$ cat src/rtl/sar_adc_seq.sv
// sar_adc_seq
//   Sequencer for a successive-approximation ADC. A conversion request closes
//   the sample switch, then resolves the code from MSB to LSB. For each bit it
//   drives a trial DAC code, waits for settling, pulses the comparator strobe
//   and keeps or clears the bit according to the synchronised comparator
//   decision.
//
// Ports
//   clk, rstb        system clock, synchronous active-low reset
//   start, abort     conversion request (taken only in IDLE), synchronous abort
//   busy, done       conversion in progress, one-cycle completion pulse
//   result           last completed conversion code
//   err              sticky timeout flag, cleared by the next accepted start
//   ms_adc_sample    sample switch control
//   ms_adc_dac       trial code to the capacitive DAC
//   ms_adc_clk       comparator strobe (rising edge launches a comparison)
//   ms_adc_rdy/cmp   asynchronous comparator handshake and decision
module sar_adc_seq #(
    parameter int NBITS       = 10,
    parameter int SAMPLE_CYC  = 8,
    parameter int SETTLE_CYC  = 4,
    parameter int TIMEOUT_CYC = 64
) (
    input  logic             clk,
    input  logic             rstb,
    input  logic             start,
    input  logic             abort,
    output logic             busy,
    output logic             done,
    output logic [NBITS-1:0] result,
    output logic             err,
    output logic             ms_adc_sample,
    output logic [NBITS-1:0] ms_adc_dac,
    output logic             ms_adc_clk,
    input  logic             ms_adc_rdy,
    input  logic             ms_adc_cmp
);

    // One shared counter serves sample length, settle length (plus its
    // rdy-stuck extension) and the WAIT timeout.
    localparam int CMAX = (SAMPLE_CYC > SETTLE_CYC + TIMEOUT_CYC) ?
                          SAMPLE_CYC : SETTLE_CYC + TIMEOUT_CYC;
    localparam int CW = $clog2(CMAX + 1);
    localparam int IW = $clog2(NBITS);

    localparam logic [CW-1:0] SAMP_LAST = CW'(SAMPLE_CYC - 1);
    localparam logic [CW-1:0] SET_LAST  = CW'(SETTLE_CYC - 1);
    localparam logic [CW-1:0] SET_TMO   = CW'(SETTLE_CYC - 1 + TIMEOUT_CYC);
    localparam logic [CW-1:0] WAIT_TMO  = CW'(TIMEOUT_CYC - 1);
    localparam logic [IW-1:0] MSB_IDX   = IW'(NBITS - 1);

    typedef enum logic [2:0] {
        S_IDLE, S_SAMPLE, S_SETTLE, S_STROBE, S_WAIT, S_DONE
    } state_t;

    state_t           state_q, state_d;
    logic [CW-1:0]    cnt_q, cnt_d;
    logic [IW-1:0]    bit_q, bit_d;
    logic [NBITS-1:0] dac_q, dac_d;
    logic [NBITS-1:0] result_q, result_d;
    logic             err_q, err_d;
    logic             rdy_m_q, rdy_s_q, cmp_m_q, cmp_s_q;
    logic             timeout;

    always_ff @(posedge clk) begin
        if (!rstb) begin
            state_q  <= S_IDLE;
            cnt_q    <= '0;
            bit_q    <= '0;
            dac_q    <= '0;
            result_q <= '0;
            err_q    <= 1'b0;
            rdy_m_q  <= 1'b0;
            rdy_s_q  <= 1'b0;
            cmp_m_q  <= 1'b0;
            cmp_s_q  <= 1'b0;
        end else begin
            state_q  <= state_d;
            cnt_q    <= cnt_d;
            bit_q    <= bit_d;
            dac_q    <= dac_d;
            result_q <= result_d;
            err_q    <= err_d;
            rdy_m_q  <= ms_adc_rdy;
            rdy_s_q  <= rdy_m_q;
            cmp_m_q  <= ms_adc_cmp;
            cmp_s_q  <= cmp_m_q;
        end
    end

    always_comb begin
        state_d  = state_q;
        cnt_d    = cnt_q;
        bit_d    = bit_q;
        dac_d    = dac_q;
        result_d = result_q;
        err_d    = err_q;
        timeout  = 1'b0;

        case (state_q)
            S_IDLE: begin
                if (start) begin
                    state_d = S_SAMPLE;
                    dac_d   = '0;
                    err_d   = 1'b0;
                    bit_d   = MSB_IDX;
                    cnt_d   = '0;
                end
            end
            S_SAMPLE: begin
                if (cnt_q == SAMP_LAST) begin
                    dac_d[bit_q] = 1'b1;
                    cnt_d        = '0;
                    state_d      = S_SETTLE;
                end else begin
                    cnt_d = cnt_q + 1'b1;
                end
            end
            S_SETTLE: begin
                // Minimum settle time, then hold off until the comparator has
                // dropped its previous rdy so the next handshake is fresh.
                if (cnt_q >= SET_LAST) begin
                    if (!rdy_s_q) begin
                        state_d = S_STROBE;
                        cnt_d   = '0;
                    end else if (cnt_q == SET_TMO) begin
                        timeout = 1'b1;
                    end else begin
                        cnt_d = cnt_q + 1'b1;
                    end
                end else begin
                    cnt_d = cnt_q + 1'b1;
                end
            end
            S_STROBE: begin
                state_d = S_WAIT;
                cnt_d   = '0;
            end
            S_WAIT: begin
                if (rdy_s_q) begin
                    dac_d[bit_q] = cmp_s_q;
                    cnt_d        = '0;
                    if (bit_q != '0) begin
                        dac_d[bit_q - 1'b1] = 1'b1;
                        bit_d   = bit_q - 1'b1;
                        state_d = S_SETTLE;
                    end else begin
                        // Final code is latched here so result is valid in
                        // the same cycle done is high.
                        result_d = dac_d;
                        dac_d    = '0;
                        state_d  = S_DONE;
                    end
                end else if (cnt_q == WAIT_TMO) begin
                    timeout = 1'b1;
                end else begin
                    cnt_d = cnt_q + 1'b1;
                end
            end
            S_DONE: begin
                state_d = S_IDLE;
            end
            default: begin
                state_d = S_IDLE;
            end
        endcase

        if (timeout) begin
            err_d   = 1'b1;
            dac_d   = '0;
            cnt_d   = '0;
            state_d = S_IDLE;
        end

        // Abort overrides everything decided above, keeping result and err.
        if (abort && state_q != S_IDLE) begin
            state_d  = S_IDLE;
            dac_d    = '0;
            cnt_d    = '0;
            bit_d    = bit_q;
            result_d = result_q;
            err_d    = err_q;
        end
    end

    assign busy          = (state_q == S_SAMPLE) || (state_q == S_SETTLE) ||
                           (state_q == S_STROBE) || (state_q == S_WAIT);
    assign done          = (state_q == S_DONE);
    assign ms_adc_sample = (state_q == S_SAMPLE);
    assign ms_adc_clk    = (state_q == S_STROBE) || (state_q == S_WAIT);
    assign ms_adc_dac    = dac_q;
    assign result        = result_q;
    assign err           = err_q;

endmodule

$ cat config.mk
export PLATFORM = ihp-sg13g2
export DESIGN_NAME = sar_adc_seq
export DESIGN_NICKNAME = d
export VERILOG_FILES = /design/src/rtl/sar_adc_seq.sv
export SDC_FILE = /design/constraint.sdc
export NUM_CORES = 1
export LEC_CHECK = 0
export ABC_AREA = 1
export BUFFER_PORTS_ARGS = -buffer_cell sg13g2_buf_4
export CORE_MARGIN = 20
export CORE_UTILIZATION = 34
export DETAILED_ROUTE_END_ITERATION = 16
export HOLD_SLACK_MARGIN = 0.12
export SYNTH_ARGS = -nofsm -noshare
export SYNTH_HDL_FRONTEND = slang
export SYNTH_SLANG_ARGS = --single-unit
$ cat constraint.sdc
create_clock -name clk -period 1.2 [get_ports clk]
set_clock_uncertainty 0.1 [all_clocks]
set_input_delay 0.24 -clock clk [delete_from_list [all_inputs] [get_ports clk]]
set_output_delay 0.24 -clock clk [all_outputs]
set_load 0.005 [all_outputs]
==> out/results.tsv, run 1 <==
stage	metric	value	unit
routing	vias_per_cell	5.13	
setup_path	required	860	ps
synthesis	synthFlopType	dfrbpq_1	
grt	grt_max_degree	9	
synthesis	yosys_warnings	1	
timing	final.min_clock_period	1310	ps
setup_path	critPathKind	reg -> out	
routing	drt_iter0_markers	158	
layout	utilization	55.3	%
setup_path	critPathArrivalTime	970	ps
die	die_x	152	um
clock_tree	cts_max_level	3	
die	core_area	11800	um2
routing	drt_first_pass_iters	4	
clock_tree	clock_latency	230	ps
setup_path	path_max_fanout	6	
layout	final_cell_count_no_fill	527	
timing	timing.fmax	0.763	GHz
synthesis	synth_mux_area_share	0	%
timing	slew_violations	0	
synthesis	synth_top_area_share	44.9	%
timing	whs	158	ps
die	tap_cells	0	
power_and_ir_drop	peakVddDrop	6.52	mV
synthesis	avgSynthCellArea	12.8	um2
synthesis	synth_compound_area_share	16.2	%
setup_path	path_cells	buf_8 -> inv_2 -> nor3_2 -> inv_2 -> buf_2 -> nand2_2 -> nand2b_1 -> buf_4	
grt	grt_pass1_vias	2633	
layout	seq_area	1920	um2
run	drv_cap	0	
die	dieArea	23100	um2
setup_path	crit_path_end_kind	output port	
power_and_ir_drop	seq_power_share	43.3	%
grt	grt.total_usage	5.94	%
setup_path	cpPeakStageDelay	210	ps
routing	ant_nets	0	
routing	wl_per_cell	18.8	um
die	io_pins	31	
clock_tree	cts_root_buffer	buf_4	
setup_path	crit_path_frequent_cell	inv_2	
routing	vias	2703	
synthesis	synth_cells	332	
setup_path	worst_setup_path_start_kind	flop	
clock_tree	clockBufferDepth	2	
layout	fillers	688	
layout	layout-drive-gt1-share	29.6	%
die	die_y	152	um
timing	setup_tns	-2330	ps
grt	grt_antenna_before_repair	0	
synthesis	synthTopCellsByCount	74 x nand2_1, 50 x inv_1, 47 x a21oi_1	
synthesis	seq_area_frac_synth	44.9	%
min_path	worstHoldPathType	reg -> reg	
synthesis	ys_ff_latch	39	
power_and_ir_drop	swShare	31.4	%
synthesis	synth_area	4260	um2
routing	drc	0	
clock_tree	clock_sinks	39	
timing	drv_fanout	0	
layout	diodes	0	
placed_design	dp_hpwl	7.08	mm
power_and_ir_drop	powerDensity	707	nW/um2
synthesis	yosysUniqueCellTypes	24	
layout	multi_input_area	2280	um2
placed_design	place_area	5580	um2
synthesis	synthMostInstantiatedCell	nand2_1	
clock_tree	clkTransAtPathRegs	50	ps
layout	nNetsFinal	528	
power_and_ir_drop	p_leak	364	nW
synthesis	synth_xor_area_share	1.02	%
die	start_util	36.1	%
die	rows	28	
layout	area.growth.synth_to_final	53.1	%
grt	grt.overflow.total	0	
power_and_ir_drop	power.internal	3.16	mW
timing	hold_viol	0	
timing	finalSetupViolCount	37	
synthesis	yosys-top-cells-area	dfrbpq_1 45%, nand2_1 13%, a21oi_1 10%	
power_and_ir_drop	p_comb_share	42.4	%
grt	grt_pass1_wl	15.7	mm
clock_tree	cts_tree	done	
layout	fin_area	6520	um2
status	status	complete, but fails checks	
placed_design	io_buffer_count	30	
timing	tightest_slew	171	ps
routing	drt-total-wl	9.90	mm
synthesis	synth-simple-area-share	29.3	%
status	violations	negative setup slack	
timing	min_period_over_period	109	%
setup_path	critPathSlowestCell	dfrbpq_2	
timing	setup_ws	-111	ps
placed_design	place_inst	478	
synthesis	yosys.area.top_type	dfrbpq_1	
clock_tree	cts_buffers	9	
synthesis	synth_comb_area_leader	simple AND/OR/NAND/NOR gates	
placed_design	gp_congestion	0.482	
power_and_ir_drop	switchingPower	1.45	mW
power_and_ir_drop	pwr-share-clk	14.4	%
timing	slew-limit-headroom	93.2	%
timing	rsz0062_at_grt	true	
==> cells in the final DEF, fill, tap and decap left out, types with 3 or more instances in the layout <==
cell type | Yosys | final
a21oi_1 | 47 | 24
a21oi_2 | 0 | 23
buf_1 | 2 | 93
buf_2 | 3 | 16
buf_4 | 1 | 38
buf_8 | 1 | 13
dfrbpq_1 | 39 | 35
dfrbpq_2 | 0 | 4
dlygate4sd3_1 | 0 | 3
inv_1 | 50 | 41
inv_2 | 1 | 10
nand2_1 | 74 | 48
nand2_2 | 2 | 28
nand2b_1 | 6 | 6
nand3_1 | 14 | 14
nand3b_1 | 3 | 3
nand4_1 | 4 | 4
nor2_1 | 34 | 22
nor2_2 | 4 | 16
nor2b_1 | 4 | 3
nor3_1 | 8 | 3
nor3_2 | 1 | 6
o21ai_1 | 28 | 28
tiehi | 1 | 39
xnor2_1 | 3 | 3
==> what timing repair did <==
item                                   CTS  global route
endpoints found under the hold margin    8             0
setup buffers                           25             9
hold buffers                             3             0
cloned                                   0             0
setup endpoints to repair               34            39
gates resized for setup                 76            39
pin swaps                               16            22
==> layer usage <==
metal	vias up	GRT usage [%]	wire length, um
Metal1	1444	-	-
Metal2	1167	16.0	5470
Metal3	92	8.36	3860
Metal4	0	0.354	560
Metal5	-	0	0
==> state kept, by name, summed over array words and instances (netlist names) <==
name / cells
bit_q: 4
ms_adc_dac: 10
rdy_m_q: 1
state_q: 3
cmp_m_q: 1
err: 1
cnt_q: 7
rdy_s_q: 1
cmp_s_q: 1
result: 10
==> path summary, 6_finish.rpt <==
check	end	startpoint	depth (start not counted)	slack (ps)
setup reg to reg	ms_adc_dac[2]	state_q[1]	11	-100
hold reg to reg	cmp_s_q	cmp_m_q	2	160
setup / recovery	busy	state_q[1]	8	-110
hold / removal	cmp_s_q	cmp_m_q	2	160
==> kinds of logic after synthesis <==
family                 Yosys count
XOR/XNOR                         3
buffers and inverters           58
AND/OR/NAND/NOR                155
other                            1
flip-flops                      39
AO/OA/AOI/OAI                   76
==> power by group through the flow <==
stage          sequential, mW  clock [mW]  combinational (mW)
2_1_floorplan            1.99           0               0.745
3_3_place_gp             2.00           0                1.29
3_5_place_dp             2.01           0                1.31
4_1_cts                  1.99       0.687                1.69
5_1_grt                  2.00       0.735                2.12
6_report                 1.99       0.662                1.95
==> metrics by stage <==
stage                     power (mW)  setup slack [ps]
after CTS                       4.37             -72.5
final                           4.61              -111
after global routing            4.85              -196
after floorplan                 2.74             -3.93
after detailed placement        3.32             -63.7
after global placement          3.30             -60.6
==> area by class of cell <==
cell class	count	area share, %
multi-input cells	234	35.0
flip-flops and latches	39	29.4
repair buffers	148	23.8
inverters	51	4.62
tie cells	39	4.34
clock buffers	15	2.67
clock inverters	1	0.0835
==> worst max-delay path, delay by kind of cell, from the launching register on <==
| kind | cells | cell delay [ps] |
|---|---|---|
| buf+inv | 5 | 320 |
| flops | 1 | 210 |
| simple gates | 3 | 200 |
Note: power is estimated with default switching activity, not from simulation.
==> run 2, diff against run 1 <==
--- a/config.mk
+++ b/config.mk
@@ -8,7 +8,7 @@
 export ABC_AREA = 1
 export BUFFER_PORTS_ARGS = -buffer_cell sg13g2_buf_4
 export CORE_MARGIN = 20
-export CORE_UTILIZATION = 34
+export CORE_UTILIZATION = 33
 export DETAILED_ROUTE_END_ITERATION = 16
 export HOLD_SLACK_MARGIN = 0.12
 export SYNTH_ARGS = -nofsm -noshare
==> run 2 against run 1 <==
Effect of this change: the run still ends with negative setup slack unresolved; clock power barely moved; power fell by 2.6%; register-to-register slack gained 20 ps; non-clock buffer count is 8 lower; worst setup slack gained 5.5 ps; routed wire length down 5.3%; critical path type unchanged.
==> out/results.tsv, run 2 (synthesized netlist as in run 1, its figures left out) <==
stage	metric	value	unit
status	status	complete, but fails checks	
status	violations	negative setup slack	
placed_design	dp_hpwl	7.02	mm
power_and_ir_drop	peakVddDrop	13.7	mV
layout	nNetsFinal	520	
grt	grt.overflow.total	0	
clock_tree	clkTransAtPathRegs	40	ps
clock_tree	clock_latency	230	ps
setup_path	crit_buf_inv	3	
timing	drv_fanout	0	
routing	drc	0	
timing	finalSetupViolCount	33	
layout	diodes	0	
grt	grt_antenna_before_repair	0	
setup_path	path_max_fanout	3	
die	io_pins	31	
clock_tree	cts_tree	done	
timing	timing.fmax	0.766	GHz
die	start_util	34.3	%
run	drv_cap	0	
timing	hold_viol	0	
timing	setup_ws	-106	ps
die	dieArea	23600	um2
routing	vias_per_cell	5.02	
timing	min_period_over_period	109	%
power_and_ir_drop	powerDensity	706	nW/um2
clock_tree	clock_sinks	39	
routing	vias	2607	
placed_design	gp_congestion	0.472	
clock_tree	cts_buffers	9	
timing	slew_violations	0	
setup_path	critPathSlowestCell	dfrbpq_2	
setup_path	crit_path_end_kind	output port	
setup_path	path_cells	nor2_2 -> buf_2 -> nand2_2 -> buf_2 -> nand2_2 -> nand2b_1 -> buf_4	
setup_path	worst_setup_path_start_kind	flop	
die	tap_cells	0	
routing	drt_first_pass_iters	4	
routing	drt-total-wl	9.37	mm
grt	grt_pass1_vias	2575	
power_and_ir_drop	p_leak	414	nW
timing	tightest_slew	199	ps
routing	ant_nets	0	
timing	final.min_clock_period	1310	ps
routing	wl_per_cell	18.0	um
grt	grt_pass1_wl	14.6	mm
routing	drt_iter0_markers	135	
grt	grt.total_usage	5.43	%
clock_tree	cts_root_buffer	buf_4	
timing	whs	154	ps
setup_path	cpPeakStageDelay	200	ps
layout	final_cell_mix	84 x buf_1, 49 x nand2_1, 47 x inv_1, 39 x tiehi, 39 x buf_4	
timing	rsz0062_at_grt	true	
power_and_ir_drop	p_total	4.49	mW
timing	slew-limit-headroom	92.1	%
placed_design	pre_cts_slack	-61.0	ps
layout	layout_commonest_cell	buf_1	
die	die_x	154	um
layout	area.growth.synth_to_final	49.4	%
die	core_area	12400	um2
placed_design	io_buffer_count	30	
grt	grt_max_degree	9	
min_path	worstHoldPathType	reg -> reg	
setup_path	critPathArrivalTime	970	ps
clock_tree	cts_max_level	3	
setup_path	crit_family	buffers and inverters	
die	die_y	154	um
layout	layout-drive-gt1-share	27.6	%
setup_path	required	860	ps
setup_path	critPathKind	reg -> out	
clock_tree	clockBufferDepth	2	
die	rows	29	
run 2: cell types whose count changed in the layout (fill, tap and decap cells not counted), sizes merged:
cell / change
buf: -8
run 2: cell type report:
cell class / count / area (um2)
tie: 39 / 283
inverter: 51 / 287
fill: 737 / 6060
timing repair buffer: 140 / 1460
sequential: 39 / 1920
multi-input combinational: 234 / 2230
clock inverter: 1 / 5.44
clock buffer: 15 / 174
run 2: routing by layer:
| metal | part of all wire (%) | vias up | routed length [um] | track usage [%] |
|---|---|---|---|---|
| Metal4 | 2.8 | 0 | 264 | 0 |
| Metal1 | - | 1427 | - | - |
| Metal5 | 0 | - | 0 | 0 |
| Metal2 | 56 | 1134 | 5280 | 14.5 |
| Metal3 | 41 | 46 | 3820 | 8.04 |
run 2: where the power goes:
group / switching (mW) / total [mW] / internal, mW
logic: 0.996 / 1.84 / 0.843
registers: 0.0697 / 1.99 / 1.92
clock network: 0.329 / 0.663 / 0.334
total: 1.39 / 4.49 / 3.10
run 2: worst register-to-register path, stage by stage (launching register included):
cell,delay [ps]
dfrbpq_2,200
buf_2,90
buf_8,80
buf_8,70
nand2_2,30
buf_1,80
nor3_2,40
inv_1,40
nand3_1,120
nor2_2,130
nand2b_1,100
a21oi_2,70
run 2: final timing paths:
check | startpoint | slack [ps] | to | cells past startpoint
worst max-delay path | state_q[1] | -110 | busy | 7
worst min-delay path | cmp_m_q | 150 | cmp_s_q | 2
worst max register to register | state_q[1] | -80 | state_q[0] | 11
worst min register to register | cmp_m_q | 150 | cmp_s_q | 2
run 2: stage by stage:
stage,util [%],TNS [ps],cell area [um2],instances
after floorplan,-,-23.0,4540,370
after global placement,44.7,-469,5550,475
after detailed placement,44.7,-812,5550,475
after CTS,48.7,-381,6040,509
after global routing,51.2,-4460,6360,519
final,51.2,-1230,6360,519
run 2: repair_timing:
action,4_1_cts,5_1_grt
endpoints found under the setup margin,39,39
hold endpoints to repair,7,0
pin swaps,13,12
setup buffers,15,11
hold buffers,3,0
gates resized for setup,43,53
